**src/rtl/serial_pattern_tx.sv**
```systemverilog
// -----------------------------------------------------------------------------
// serial_pattern_tx
//   Parallel-to-serial bit-pattern transmitter. A frame (word + bit count) is
//   taken over a valid/ready handshake and shifted out one bit per clock on
//   ser_out. Each frame is followed by GAP idle cycles and a one-cycle done
//   pulse. Typically drives the 1-bit 'in' input of a sequence detector.
//
// Handshake: a frame is accepted on a rising edge where in_valid && in_ready.
//   in_ready is high only in IDLE. in_valid while busy is simply ignored
//   (there is no queue). in_data/in_len are sampled only at acceptance.
//
// Ports
//   clk        in   1      clock, rising edge
//   rst        in   1      synchronous reset, active-high (wins over in_valid)
//   in_valid   in   1      frame request valid
//   in_ready   out  1      block can accept a frame this cycle (state == IDLE)
//   in_data    in   DW     frame bits; only the low len bits are sent
//   in_len     in   LW     bits to send, values above DW clamp to DW
//   ser_out    out  1      serial data bit (registered, 0 when ser_valid=0)
//   ser_valid  out  1      ser_out carries a frame bit this cycle
//   busy       out  1      frame in progress (SHIFT or GAP)
//   done       out  1      one-cycle pulse: frame complete
//   dbg_state  out  2      current FSM state (0=IDLE, 1=SHIFT, 2=GAP)
// -----------------------------------------------------------------------------
module serial_pattern_tx #(
  parameter int DW        = 16,
  parameter int LW        = $clog2(DW + 1),
  parameter int GAP       = 2,
  parameter bit MSB_FIRST = 1'b1
) (
  input  logic          clk,
  input  logic          rst,
  input  logic          in_valid,
  output logic          in_ready,
  input  logic [DW-1:0] in_data,
  input  logic [LW-1:0] in_len,
  output logic          ser_out,
  output logic          ser_valid,
  output logic          busy,
  output logic          done,
  output logic [1:0]    dbg_state
);

  typedef enum logic [1:0] {
    S_IDLE  = 2'd0,
    S_SHIFT = 2'd1,
    S_GAP   = 2'd2
  } state_t;

  // Gap counter holds "GAP cycles still to spend after this one".
  localparam int GW = (GAP > 1) ? $clog2(GAP) : 1;
  localparam logic [GW-1:0] GAP_LAST = GW'((GAP > 0) ? (GAP - 1) : 0);

  state_t        r_state;
  logic [DW-1:0] r_shift;
  logic [LW-1:0] r_bit_cnt;
  logic [GW-1:0] r_gap_cnt;
  logic          r_ser_out;
  logic          r_ser_valid;
  logic          r_done;

  logic [LW-1:0] w_len;
  logic [DW-1:0] w_load;
  logic          w_accept;

  // Clamp the requested length to the word width.
  assign w_len    = (in_len > LW'(DW)) ? LW'(DW) : in_len;
  assign w_accept = in_valid && (r_state == S_IDLE);

  // Align the frame so the next bit to send always sits at the shift-out end:
  // MSB-first left-justifies the len-bit field (bit len-1 lands in DW-1),
  // LSB-first uses the word as-is and shifts right.
  always_comb begin
    w_load = in_data;
    if (MSB_FIRST) begin
      w_load = in_data << (DW - int'(w_len));
    end
  end

  always_ff @(posedge clk) begin
    if (rst) begin
      r_state     <= S_IDLE;
      r_shift     <= '0;
      r_bit_cnt   <= '0;
      r_gap_cnt   <= '0;
      r_ser_out   <= 1'b0;
      r_ser_valid <= 1'b0;
      r_done      <= 1'b0;
    end else begin
      r_done <= 1'b0;
      case (r_state)
        S_IDLE: begin
          if (w_accept) begin
            if (w_len != '0) begin
              // First bit goes out in the cycle right after acceptance;
              // r_bit_cnt counts the bits still to follow it.
              r_state     <= S_SHIFT;
              r_ser_valid <= 1'b1;
              r_ser_out   <= MSB_FIRST ? w_load[DW-1] : w_load[0];
              r_shift     <= MSB_FIRST ? (w_load << 1) : (w_load >> 1);
              r_bit_cnt   <= w_len - LW'(1);
            end else if (GAP > 0) begin
              r_state   <= S_GAP;
              r_gap_cnt <= GAP_LAST;
            end else begin
              r_done <= 1'b1;
            end
          end
        end

        S_SHIFT: begin
          if (r_bit_cnt == '0) begin
            // Last bit was on the line this cycle.
            r_ser_valid <= 1'b0;
            r_ser_out   <= 1'b0;
            if (GAP > 0) begin
              r_state   <= S_GAP;
              r_gap_cnt <= GAP_LAST;
            end else begin
              r_state <= S_IDLE;
              r_done  <= 1'b1;
            end
          end else begin
            r_ser_out <= MSB_FIRST ? r_shift[DW-1] : r_shift[0];
            r_shift   <= MSB_FIRST ? (r_shift << 1) : (r_shift >> 1);
            r_bit_cnt <= r_bit_cnt - LW'(1);
          end
        end

        S_GAP: begin
          if (r_gap_cnt == '0) begin
            r_state <= S_IDLE;
            r_done  <= 1'b1;
          end else begin
            r_gap_cnt <= r_gap_cnt - GW'(1);
          end
        end

        default: begin
          r_state <= S_IDLE;
        end
      endcase
    end
  end

  assign in_ready  = (r_state == S_IDLE);
  assign busy      = (r_state == S_SHIFT) || (r_state == S_GAP);
  assign ser_out   = r_ser_out;
  assign ser_valid = r_ser_valid;
  assign done      = r_done;
  assign dbg_state = r_state;

endmodule

```
**config.mk**
```make
export PLATFORM = ihp-sg13g2
export DESIGN_NAME = serial_pattern_tx
export DESIGN_NICKNAME = d
export VERILOG_FILES = /design/src/rtl/serial_pattern_tx.sv
export SDC_FILE = /design/constraint.sdc
export NUM_CORES = 1
export LEC_CHECK = 0
export ABC_AREA = 1
export BUFFER_PORTS_ARGS = -buffer_cell sg13g2_buf_1
export CAP_MARGIN = 30
export CORE_MARGIN = 35
export CORE_UTILIZATION = 64
export DETAILED_ROUTE_END_ITERATION = 16
export PLACE_DENSITY = 0.95
export SLEW_MARGIN = 20
export SYNTH_ARGS = -nofsm -noshare
export SYNTH_HDL_FRONTEND = slang
export SYNTH_SLANG_ARGS = --single-unit
```
**constraint.sdc**
```tcl
create_clock -name clk -period 2.72 [get_ports clk]
set_clock_uncertainty 0.2 [all_clocks]
set_input_delay 0.544 -clock clk [delete_from_list [all_inputs] [get_ports clk]]
set_output_delay 0.544 -clock clk [all_outputs]
set_load 0.01 [all_outputs]
```
**ihp-sg13g2_excerpts/config.mk**
```make
# Excerpt of ihp-sg13g2/config.mk
# The design's config.mk overrides what is set with ?=.
export DONT_USE_CELLS += \
sg13g2_lgcp_1 \
sg13g2_sighold \
sg13g2_slgcp_1 \
sg13g2_dfrbp_2
export MIN_ROUTING_LAYER    ?= Metal2
export MAX_ROUTING_LAYER    ?= Metal5
```
**ihp-sg13g2_excerpts/tech.lef**
```lef
# Excerpt of ihp-sg13g2/lef/sg13g2_tech.lef
LAYER Metal2
  TYPE ROUTING ;
  DIRECTION VERTICAL ;
  PITCH 0.48 ;
  WIDTH 0.20 ;
END Metal2
LAYER Metal3
  TYPE ROUTING ;
  DIRECTION HORIZONTAL ;
  PITCH 0.42 ;
  WIDTH 0.20 ;
END Metal3
LAYER Metal4
  TYPE ROUTING ;
  DIRECTION VERTICAL ;
  PITCH 0.48 ;
  WIDTH 0.20 ;
END Metal4
LAYER Metal5
  TYPE ROUTING ;
  DIRECTION HORIZONTAL ;
  PITCH 0.42 ;
  WIDTH 0.20 ;
END Metal5
# Excerpt of ihp-sg13g2/lef/sg13g2_stdcell.lef
SITE CoreSite
  CLASS CORE ;
  SIZE 0.48 BY 3.78 ;
END CoreSite
```
**ihp-sg13g2_excerpts/setRC.tcl**
```tcl
# Excerpt of ihp-sg13g2/setRC.tcl
# kohm/um and pF/um, for estimates until the routed wires are extracted.
set_layer_rc -layer Metal2 -resistance 2.53519E-03 -capacitance 1.69121E-04
set_layer_rc -layer Metal3 -resistance 1.54329E-03 -capacitance 1.82832E-04
set_layer_rc -layer Metal4 -resistance 6.31424E-04 -capacitance 1.66454E-04
set_layer_rc -layer Metal5 -resistance 6.84051E-04 -capacitance 8.57431E-05
set_wire_rc -signal -resistance 2.07259E-03 -capacitance 1.73072E-04
set_wire_rc -clock -resistance 2.48603E-03 -capacitance 1.44812E-04
```
**ihp-sg13g2_excerpts/cells.lib**
```liberty
/* Parts of the Liberty data used for synthesis and timing (excerpt, values as in the source).
   Cells: for some kinds of gate, the type with the most total area after synthesis of the first
   run. Some cells of the worst setup path after synthesis of the first run are included. Some of
   that path's arcs have their delay table, in full. Further tables are examples, with their first
   few index points only. Everything else is left out. */
/* ihp-sg13g2/lib/sg13g2_stdcell_typ_1p20V_25C.lib */
library (sg13g2_stdcell_typ_1p20V_25C) {
  delay_model : table_lookup;
  capacitive_load_unit (1,pf);
  leakage_power_unit : "1pW";
  time_unit : "1ns";
  voltage_unit : "1V";
  nom_temperature : 25;
  nom_voltage : 1.2;
  operating_conditions (sg13g2_stdcell_typ_1p20V_25C) {
    process : 1;
    temperature : 25;
    voltage : 1.2;
  }
  lu_table_template (TIMING_DELAY_7x7ds1) {
    variable_1 : input_net_transition;
    variable_2 : total_output_net_capacitance;
  }
  power_lut_template (passive_POWER_7x1ds1) {
    variable_1 : input_transition_time;
  }
  cell (sg13g2_a21oi_1) {
    area : 9.072;
    cell_leakage_power : 114.477;
    pin (Y) {
      direction : "output";
      function : "!((A1*A2)+B1)";
    }
    pin (A1) {
      direction : "input";
      capacitance : 0.00301392;
    }
    pin (A2) {
      direction : "input";
      capacitance : 0.00304949;
    }
    pin (B1) {
      direction : "input";
      capacitance : 0.00287829;
    }
  }
  cell (sg13g2_buf_8) {
    area : 23.5872;
    pin (X) {
      direction : "output";
      function : "A";
      timing () {
        related_pin : "A";
        timing_sense : positive_unate;
        timing_type : combinational;
        cell_fall (TIMING_DELAY_7x7ds1) {
          index_1 ("0.0186, 0.0966, 0.174, 0.3294, 0.6408, 1.263, 2.5074");
          index_2 ("0.001, 0.1872, 0.312, 0.5184, 0.864, 1.44, 2.4");
          values ( \
            "0.0630408, 0.128584, 0.164302, 0.222447, 0.319423, 0.480942, 0.749679", \
            "0.100198, 0.166951, 0.202729, 0.260967, 0.357986, 0.519298, 0.787991", \
            "0.124937, 0.193854, 0.229647, 0.287936, 0.384826, 0.546217, 0.814808", \
            "0.160674, 0.234479, 0.270332, 0.328381, 0.425315, 0.58644, 0.855168", \
            "0.209615, 0.292884, 0.329405, 0.386781, 0.483137, 0.643491, 0.912004", \
            "0.270826, 0.368124, 0.405768, 0.465241, 0.5607, 0.720198, 0.98756", \
            "0.347584, 0.465706, 0.509064, 0.569767, 0.666411, 0.82741, 1.09411" \
          );
        }
      }
    }
    pin (A) {
      direction : "input";
      capacitance : 0.00856578;
    }
  }
  cell (sg13g2_dfrbpq_1) {
    area : 48.9888;
    cell_leakage_power : 510.516;
    pin (Q) {
      direction : "output";
      function : "IQ";
    }
    pin (CLK) {
      direction : "input";
      capacitance : 0.00276968;
      internal_power () {
        rise_power (passive_POWER_7x1ds1) {
          index_1 ("0.0186, 0.0966, 0.174");
          values ( \
            "0.0110468, 0.0106605, 0.0106869" \
          );
        }
      }
    }
    pin (D) {
      direction : "input";
      capacitance : 0.00141962;
    }
    pin (RESET_B) {
      direction : "input";
      capacitance : 0.00508666;
    }
    ff (IQ,IQN) {
      clear : "RESET_B'";
      clocked_on : "CLK";
      next_state : "D";
    }
  }
  cell (sg13g2_nand2_1) {
    area : 7.2576;
    cell_leakage_power : 81.2456;
    pin (Y) {
      direction : "output";
      function : "!(A*B)";
    }
    pin (A) {
      direction : "input";
      capacitance : 0.00288593;
    }
    pin (B) {
      direction : "input";
      capacitance : 0.00297812;
    }
  }
  cell (sg13g2_nand2_2) {
    area : 10.8864;
    pin (Y) {
      direction : "output";
      function : "!(A*B)";
      timing () {
        related_pin : "A";
        timing_sense : negative_unate;
        timing_type : combinational;
        cell_fall (TIMING_DELAY_7x7ds1) {
          index_1 ("0.0186, 0.0966, 0.174, 0.3294, 0.6408, 1.263, 2.5074");
          index_2 ("0.001, 0.0468, 0.078, 0.1296, 0.216, 0.36, 0.6");
          values ( \
            "0.027759, 0.128487, 0.194985, 0.3049, 0.488909, 0.795165, 1.30555", \
            "0.0486642, 0.169885, 0.237191, 0.347275, 0.531201, 0.837848, 1.34838", \
            "0.0604594, 0.205843, 0.277278, 0.388975, 0.572965, 0.879277, 1.39052", \
            "0.0763355, 0.262417, 0.345925, 0.467489, 0.655471, 0.962134, 1.4726", \
            "0.099341, 0.346731, 0.452737, 0.598365, 0.809961, 1.12933, 1.64114", \
            "0.131764, 0.467953, 0.607116, 0.796369, 1.05556, 1.42464, 1.97195", \
            "0.178595, 0.631576, 0.82412, 1.07624, 1.41814, 1.88283, 2.53313" \
          );
        }
      }
    }
    pin (A) {
      direction : "input";
      capacitance : 0.00559162;
    }
    pin (B) {
      direction : "input";
      capacitance : 0.00571313;
    }
  }
  cell (sg13g2_o21ai_1) {
    area : 9.072;
    cell_leakage_power : 126.64;
    pin (Y) {
      direction : "output";
      function : "!((A1+A2)*B1)";
    }
    pin (A1) {
      direction : "input";
      capacitance : 0.00337155;
    }
    pin (A2) {
      direction : "input";
      capacitance : 0.0033406;
    }
    pin (B1) {
      direction : "input";
      capacitance : 0.00320963;
    }
  }
}
```
======== Yosys cells after proc, flatten, opt, wreduce, memory -nomap -nowiden ========
Index checks and enable logic that the tools add are counted.
word-level totals
  bits in registers ....................... 27
  logic and storage cells ................. 63
  input bits .............................. 24
  output and inout bits ................... 7
cells by class
  multiplexer cells ....................... 28
  $lt $le $gt $ge ......................... 1
  equal/unequal tests ..................... 8
  add/subtract/negate cells ............... 4
  shifts and indexed selects .............. 1
  reductions and logical operators ........ 13
  bitwise operators ....................... 1
operators by type and width
  kind                                                                      number
  16-bit two-way mux                                                        3
  16-bit case mux with 2 select lines                                       1
  16-bit by 32-bit left shift with 16-bit output                            1
  5-bit two-way mux                                                         4
  4-bit AND reduction                                                       3
  1-bit two-way mux                                                         11
  5-bit case mux with 2 select lines                                        1
  5-bit by 1-bit subtractor with 5-bit output (second input constant)       2
  2-bit two-way mux                                                         4
  2-bit inequality test (second input constant)                             4
  2-bit case mux with 3 select lines                                        1
  3-bit AND reduction                                                       2
  5-bit by 5-bit subtractor with 6-bit output (first input constant)        1
  5-bit greater-than comparator (second input constant)                     1
  5-bit logical NOT                                                         1
  5-bit nonzero test                                                        1
  2-bit by 1-bit inequality test with 1-bit output (second input constant)  2
  1-bit case mux with 2 select lines                                        2
  1-bit case mux with 3 select lines                                        1
  3-bit nonzero test                                                        1
  2-bit by 1-bit equality test with 1-bit output (second input constant)    1
  2-bit equality test (second input constant)                               1
  2-bit logical NOT                                                         1
  2-bit nonzero test                                                        1
  5 further kinds                                                           5

======== Depth between registers and ports, before layout ========
Gate-level depths: netlist of the first run.
  depth after elaboration ................. 7
  mapped depth ............................ 12
  gate-level depth less buffers ........... 11

======== Least setup slack after synthesis of the first run ========
No wires, ideal clock.
  kind .................................... in2reg
  from .................................... input port in_len[0]
  to ...................................... register r_bit_cnt[0]
  stages .................................. 11
  arrival time ............................ 1.318 ns
  setup slack ............................. 1.075 ns
  library setup time ...................... 0.127 ns
  buffers on the path ..................... 3
  cells stage by stage .................... buf_8 -> nor2_2 -> nand2_2 -> nor2_2 -> nand2_2 -> nand3_1 -> nand2_2 -> buf_8 -> buf_8 -> o21ai_1 -> a21oi_1
between the ends
  cells in the longest elaborated chain, start to end .. 6
  elaborated cells on any way between the ends .. 9
  classes of those cells .................. add/sub: 1; order compare: 1; eq/ne: 1; mux: 4; reduce/logical: 2
RTL lines
  what                                         RTL line  text
  start, declared                              36        input logic [LW-1:0] in_len,
  5-bit greater-than comparator                67        assign w_len = (in_len > LW'(DW)) ? LW'(DW) : in_len;
  5-bit two-way mux (*)                        67
  5-bit by 1-bit subtractor with 5-bit output  101       r_bit_cnt <= w_len - LW'(1);
  5-bit two-way mux                            94        if (w_len != '0) begin
  5-bit two-way mux                            93        if (w_accept) begin
  5-bit case mux with 2 select lines           91        case (r_state)
  end signal, assigned                         101
  end signal, assigned                         126       r_bit_cnt <= r_bit_cnt - LW'(1);
  end, declared                                56        logic [LW-1:0] r_bit_cnt;
Mark *: on every way between the ends. The rest lies on a longest branch, timed or not. The select of a mux whose other input is x is not followed.
A chain may end at the register's enable or synchronous reset.

======== Worst setup path in the final report of the first run ========
  from .................................... input port in_len[0]
  to ...................................... register r_shift[8]
between the ends
  cells in the longest elaborated chain, start to end .. 7
  elaborated cells on any way between the ends .. 10
  classes of those cells .................. add/sub: 1; order compare: 1; eq/ne: 1; shift: 1; mux: 4; reduce/logical: 2
RTL lines
  what                                            RTL line  text
  5-bit greater-than comparator                   67
  5-bit two-way mux (*)                           67
  5-bit by 5-bit subtractor with 6-bit output     76        w_load = in_data << (DW - int'(w_len));
  16-bit by 32-bit left shift with 16-bit output  76
  16-bit two-way mux                              94
  16-bit two-way mux                              93
  16-bit case mux with 2 select lines             91
  end signal, assigned                            100       r_shift <= MSB_FIRST ? (w_load << 1) : (w_load >> 1);
  end signal, assigned                            125       r_shift <= MSB_FIRST ? (r_shift << 1) : (r_shift >> 1);
  end, declared                                   55        logic [DW-1:0] r_shift;
Marked as above.

======== Cells and area after synthesis of the first run, for the excerpt's cell types ========
cells by type
  library cell      number  total area (sq um)
  dfrbpq_1          26      1273.7
  nand2_1           90      653.2
  a21oi_1           28      254.0
  o21ai_1           27      244.9
  buf_8             5       117.9
  nand2_2           5       54.4
  other types (16)  146     1253.6
  total             327     3851.8

======== Cell delays on the worst setup path before layout of the first run ========
No wires, ideal clock.
launch
  kind .................................... in2reg
  arrival at the input port ............... 0.5440 ns
arcs
  library cell  arc    edges       input transition (ns)  fanout  load capacitance (pF)  arc delay (ns)  output arrival (ns)
  buf_8         A->X   fall->fall  0.0000                 8       0.0286                 0.0638          0.6078
  nor2_2        B->Y   fall->rise  0.0256                 3       0.0117                 0.0660          0.6739
  nand2_2       A->Y   rise->fall  0.0666                 3       0.0112                 0.0658          0.7396
  nor2_2        B->Y   fall->rise  0.0531                 3       0.0116                 0.0753          0.8149
  nand2_2       A->Y   rise->fall  0.0705                 2       0.0057                 0.0534          0.8683
  nand3_1       A->Y   fall->rise  0.0390                 5       0.0177                 0.0832          0.9515
  nand2_2       A->Y   rise->fall  0.1002                 2       0.0110                 0.0759          1.0274
  buf_8         A->X   fall->fall  0.0582                 10      0.0437                 0.0971          1.1245
  buf_8         A->X   fall->fall  0.0330                 10      0.0308                 0.0804          1.2049
  o21ai_1       A2->Y  fall->rise  0.0275                 1       0.0030                 0.0756          1.2805
  a21oi_1       B1->Y  rise->fall  0.0675                 1       0.0014                 0.0372          1.3177
end of the path
  arrival time ............................ 1.3177 ns
  data required time ...................... 2.3930 ns
  setup slack ............................. 1.0753 ns

==> metrics.yaml, run 1 <==
place:
  dp_hpwl_um: 6716
  pre_cts_ws_ns: 0.4981
  place.gp.congestion: 0.4661
  dpl_cell_area_um2: 4164
  port_buffers: 30
clock_tree:
  clkSinkCount: 26
  worstSkewPairLatency_ns: 0.19
  path_clk_slew_ns: 0.05
  clock_path_buffers: 2
  post-cts-setup-buffer-count: 0
  htree_levels: 2
  hold_buffers: 0
  cts_buffers: 5
  cts-root-buf: "buf_4"
  cts_resized: 0
  cts_tree: "built"
detailed_routing:
  wl_um: 8070
  num_vias: 2294
  post-route-drc-count: 0
  dr.pass1.iters: 4
  avgRoutedWirePerCell_um: 20.59
  routed_via_density: 5.852
  antenna_left: 0
  drtIter0Drc: 175
die:
  io_pins: 31
  dieArea_um2: 21780
  start_util: 0.6940
  core_um2: 5550
  rows: 19
  taps: 0
  die_w_um: 147.6
  die_h_um: 147.6
final_layout:
  nets: 416
  area_growth_pct: 10.27
  diodes: 0
  drive_gt1_frac: 0.04847
  nFillCells: 282
  final-seq-area_um2: 1274
  multi_input_area_um2: 2234
  final_area_um2: 4248
flow_run:
  maxCapViolCount: 0
worst_setup_path:
  crit_arrival_ns: 1.92
  start_kind: "input pin"
  required_ns: 2.58
  critPathCaptureType: "flip-flop"
  cp_max_fo: 8
  critPathKind: "input pin to flip-flop"
sta:
  finalHoldViolCount: 0
  period_needed_ns: 2.054
  setup_viol: 0
  worst_slew_pin_slew_ns: 0.3183
  fin_setup_tns_ns: 0
  max_freq_mhz: 486.8
  worst_slack_ns: 0.6657
  rsz0062_at_grt: "false"
  drv_fanout: 0
  slew_violations: 0
  post-route-period-util: 0.7553
  max_slew_margin: 0.8730
synth:
  ys_seq_elements: 26
  yosys_warnings: 1
  ys.flop_type: "dfrbpq_1"
  syn_inst: 327
  synth_area_leaders: "dfrbpq_1 (33%), nand2_1 (17%), nand3_1 (10%)"
  avgSynthCellArea_um2: 11.78
  synth.most_common_cell: "nand2_1"
  synthesis.area_um2: 3852
  synth_cell_types: 22
  synthTopCellsByCount: "nand2_1 (90), nand3_1 (44), nor2_1 (33), a21oi_1 (28), o21ai_1 (27)"
  yosysSeqAreaShare: 0.3307
  synth_top_cell_by_area: "dfrbpq_1"
  synth_top_area_share: 0.3307
worst_hold_path:
  hp-class: "flip-flop to flip-flop"
run_status:
  status: "finished, final reports clean"
grt:
  grt_overflow: 0
  grt_usage: 0.05035
  antenna_found_initial: 0
  grt_max_degree: 9
  grt_pass1_vias: 2206
  grt_pass1_wl_um: 13110
power_and_ir_drop:
  power_mw: 1.108
  ir_drop_mv: 2.885
  leakagePower_nw: 97.68
  powerDensity_nw_per_um2: 260.9
==> layer usage <==
| metal | vias up | routed length (um) | track usage | part of all wire |
|---|---|---|---|---|
| Metal1 | 1197 | - | - | - |
| Metal2 | 1003 | 4297 | 0.1317 | 0.53 |
| Metal3 | 94 | 3356 | 0.07552 | 0.42 |
| Metal4 | 0 | 416 | 0 | 0.052 |
| Metal5 | - | 0 | 0 | 0 |
==> worst max-delay path, stage by stage <==
cell and delay [ns]:
buf_1 0.16, nor2_2 0.10, nand2_2 0.06, nor2_2 0.05, nand2_2 0.04, nand3_1 0.21
nand2_2 0.17, buf_1 0.19, buf_1 0.20, o21ai_1 0.10, a21oi_1 0.10
==> cell usage in the layout, fill, tap and decap left out <==
master	instances
nand3_1	44
xor2_1	2
tiehi	26
buf_4	5
nor2b_1	13
inv_8	1
nor2_1	33
nand2_2	5
a21oi_1	28
inv_1	20
buf_1	47
inv_4	1
nor2_2	7
o21ai_1	27
dfrbpq_1	26
nand2b_1	3
nand2_1	90
nand3b_1	1
a22oi_1	4
nor3_1	9
==> final cells by class <==
type	count	share of cell area
Multi-Input combinational cell	266	0.5258
Clock inverter	2	0.002563
Sequential cell	26	0.2999
Timing Repair Buffer	47	0.08031
Inverter	20	0.02990
Tie cell	26	0.04443
Clock buffer	5	0.01709
==> where the power goes <==
| part | internal, mW | switching (mW) |
|---|---|---|
| clock network | 0.0702 | 0.0803 |
| logic | 0.112 | 0.202 |
| registers | 0.615 | 0.0284 |
==> cell families (layout without fill, tap and decap cells) <==
group                     count (synthesis)  in the layout  share of synthesized area
xor gates and xnor gates                  2              2                   0.007537
AOI/OAI and AO/OA                        59             59                     0.1408
and+or+nand+nor                         205            205                     0.4315
DFF                                      26             26                     0.3307
buffers and inverters                    34             74                    0.08762
other                                     1             26                   0.001884
==> flip-flops by register name, summed over array words and instances, names as in the netlist <==
name / flops
dbg_state: 2
done: 1
r_bit_cnt: 5
r_gap_cnt: 1
r_shift: 15
ser_out: 1
ser_valid: 1
==> path summary, 6_finish.rpt <==
| check | start | endpoint | slack, ns | cells after the start |
|---|---|---|---|---|
| worst min register to register | r_gap_cnt | done | 0.08 | 1 |
| worst max register to register | dbg_state[0] | r_shift[8] | 0.93 | 7 |
| worst max-delay path | in_len[0] | r_shift[8] | 0.67 | 11 |
| worst min-delay path | r_gap_cnt | done | 0.08 | 1 |
==> stage by stage <==
| step | util | hold slack, ns | std cells |
|---|---|---|---|
| 2_1_floorplan | - | 0.05018 | 352 |
| 3_3_place_gp | 0.7502 | 0.06677 | 385 |
| 3_5_place_dp | 0.7502 | 0.06953 | 385 |
| 4_1_cts | 0.7653 | 0.08343 | 392 |
| 5_1_grt | 0.7653 | 0.09380 | 392 |
| 6_report | 0.7653 | 0.08080 | 392 |
(Power assumes the default switching activity.)
==> run 2, diff against run 1 <==
ABC_AREA = 0   (was 1)
CORE_UTILIZATION = 60   (was 64)
PLACE_DENSITY = 0.92   (was 0.95)
clock period = 1.9 ns   (was 2.72 ns; I/O delays follow)
==> run 2 against run 1 <==
Final cell count increased by 3.6%. Routed wire length increased by 23%. Synthesized area increased by 6.0%. Critical endpoint is now ser_out. Worst setup slack got worse by 0.50 ns. Sequential power increased by 34%. Sequential cell count unchanged. Core utilization decreased by 4.0 points. Global-route usage increased by 0.58 points.
==> metrics.yaml, run 2 <==
grt:
  grt_pass1_vias: 2563  # +16%
  antenna_found_initial: 0  # unchanged
  grt_overflow: 0  # unchanged
  grt_max_degree: 9  # unchanged
  grt_pass1_wl_um: 15930  # +22%
  grt_usage: 0.05610  # +0.005752
clock_tree:
  cts_tree: "built"
  cts-root-buf: "buf_4"
  cts_resized: 0  # unchanged
  cts_buffers: 5  # unchanged
  clkSinkCount: 26  # unchanged
  htree_levels: 2  # unchanged
  post-cts-setup-buffer-count: 0  # unchanged
  path_clk_slew_ns: 0.05  # about the same
  clock_path_buffers: 2  # unchanged
  hold_buffers: 0  # unchanged
  worstSkewPairLatency_ns: 0.19  # about the same
worst_setup_path:
  critPathKind: "input pin to flip-flop"
  cp_max_fo: 8  # unchanged
  path_common_cell: "buf_1"
  required_ns: 1.77  # -0.81 ns
  r2r_slack_ns: 0.27  # -0.66 ns
  cp.depth: 9  # -2
  path_buf_inv: 3  # unchanged
  rr_worst_depth: 7  # unchanged
  setup.worst_path.end: "ser_out"
  critPathCaptureType: "flip-flop"
  crit_family: "compound AO/OA/AOI/OAI gates"
  start_kind: "input pin"
  cpMaxStageDelayCell: "a221oi_1"
  crit_arrival_ns: 1.60  # -0.32 ns
  r2r-start: "r_bit_cnt[2]"
  slowest_delay_ns: 0.25  # +0.04 ns
  crit_chain: "buf_1 -> buf_1 -> buf_1 -> or2_1 -> o21ai_1 -> mux2_1 -> a221oi_1 -> a221oi_1 -> a21oi_1"
  timing.rr.end: "r_bit_cnt[1]"
  startpoint: "in_len[1]"
sta:
  hold_slack_ns: 0.1008  # +0.02002 ns
  post-route-period-util: 0.9112
  drv_fanout: 0  # unchanged
  fin_setup_tns_ns: 0  # unchanged
  period_needed_ns: 1.731
  setup_viol: 0  # unchanged
  rsz0062_at_grt: "false"
  max_slew_margin: 0.8676  # -0.005483
  finalHoldViolCount: 0  # unchanged
  max_freq_mhz: 577.6
  worst_slew_pin_slew_ns: 0.3321  # +0.01375 ns
  slew_violations: 0  # unchanged
  worst_slack_ns: 0.1688  # -0.4969 ns
synth:
  synth_area_leaders: "dfrbpq_1 (31%), o21ai_1 (11%), a221oi_1 (7.8%)"
  synth_top_cell_by_area: "dfrbpq_1"
  avgSynthCellArea_um2: 12.84  # +9.0%
  ys.flop_type: "dfrbpq_1"
  syn_inst: 318  # -2.8%
  synthTopCellsByCount: "o21ai_1 (49), nor2_1 (34), a21oi_1 (29), dfrbpq_1 (26), a221oi_1 (22)"
  synthesis.area_um2: 4082  # +6.0%
  synth_cell_types: 29  # +32%
  yosysSeqAreaShare: 0.3120  # -0.01864
  synth_top_area_share: 0.3120  # -0.01864
  synth.most_common_cell: "o21ai_1"
  yosys_warnings: 1  # unchanged
  ys_seq_elements: 26  # unchanged
die:
  core_um2: 6516  # +17%
  die_h_um: 152.5  # +3.3%
  taps: 0  # unchanged
  io_pins: 31  # unchanged
  dieArea_um2: 23250  # +6.8%
  rows: 21  # +2
  start_util: 0.6266  # -0.06745
  die_w_um: 152.5  # +3.3%
final_layout:
  nets: 430  # +3.4%
  layout_commonest_cell: "buf_1"
  drive_gt1_frac: 0.02956  # -0.01891
  area_growth_pct: 15.82
  finalNonFillerCells: 406  # +3.6%
  fin_util: 0.7257  # -0.03958
  regMostFlops: "r_shift"
  diodes: 0  # unchanged
  most-common-layout-cells: "buf_1 (73), o21ai_1 (49), nor2_1 (34)"
  largest_register_ffs: 15  # unchanged
run_status:
  status: "finished, final reports clean"
detailed_routing:
  wl_um: 9896  # +23%
  num_vias: 2694  # +17%
  avgRoutedWirePerCell_um: 24.37  # +18%
  post-route-drc-count: 0  # unchanged
  dr.pass1.iters: 7  # +3
  antenna_left: 0  # unchanged
  routed_via_density: 6.635  # +13%
  drtIter0Drc: 315  # +80%
worst_hold_path:
  hp-class: "flip-flop to flip-flop"
place:
  place.gp.congestion: 0.4829  # +3.6%
  dp.cells: 399  # +3.6%
  dp_hpwl_um: 8270  # +23%
  port_buffers: 30  # unchanged
  pre_cts_ws_ns: 0.005440  # -0.4927 ns
power_and_ir_drop:
  powerDensity_nw_per_um2: 315.2  # +21%
  leakagePower_nw: 133.6  # +37%
  ir_drop_mv: 3.977  # +38%
flow_run:
  maxCapViolCount: 0  # unchanged
==> run 2: cell count changes after synthesis, moves of 8 or more <==
cell      delta
buf_1       +11
nand3_1     -33
a22oi_1      +8
o21ai_1     +22
or2_1       +12
nand2b_1    +11
mux2_1      +12
nand2_1     -72
a221oi_1    +22
==> run 2: report_power, final <==
| part | internal (mW) | switching [mW] | total (mW) |
|---|---|---|---|
| Sequential | 0.831 | 0.0295 | 0.860 |
| Clock | 0.100 | 0.114 | 0.214 |
| Combinational | 0.163 | 0.253 | 0.416 |
==> run 2: worst min-delay path by stage <==
stage | start | to | slack, ns | cells past startpoint
finish | r_gap_cnt | done | 0.10 | 1
CTS | r_gap_cnt | done | 0.11 | 1
detailed placement | r_gap_cnt | done | 0.09 | 1
floorplan | r_gap_cnt | done | 0.06 | 1
global route | r_shift[14] | r_shift[14] | 0.13 | 2
global placement | r_gap_cnt | done | 0.09 | 1
==> run 2: per-stage QoR <==
| step | total power [mW] | area [um2] |
|---|---|---|
| 2_1_floorplan | 1.143 | 4264 |
| 3_3_place_gp | 1.257 | 4645 |
| 3_5_place_dp | 1.273 | 4645 |
| 4_1_cts | 1.484 | 4728 |
| 5_1_grt | 1.555 | 4728 |
| 6_report | 1.490 | 4728 |
==> run 2: layout make-up <==
cell class	instances	area [um2]
multi-input cells	255	2529
tie cells	26	188.7
inverters	14	78.02
fillers	326	1787
flip-flops and latches	26	1274
repair buffers	78	575.2
clock inverters	2	10.89
clock buffers	5	72.58
==> run 2: cell families (layout without fill, tap and decap cells) <==
family,Yosys count,after routing,synth area share
AND/OR/NAND/NOR,127,127,0.2703
flip-flops,26,26,0.3120
other,1,26,0.001778
multiplexers,12,12,0.05334
AO/OA/AOI/OAI,116,116,0.2959
buffers and inverters,36,99,0.06667
==> run 2: routing by layer <==
metal   vias to the layer above  routed length [um]  global-route usage
Metal2                     1209                5123              0.1503
Metal1                     1324                   -                   -
Metal3                      159                4016             0.07995
Metal4                        2                 754            0.001870
Metal5                        -                   1                   0
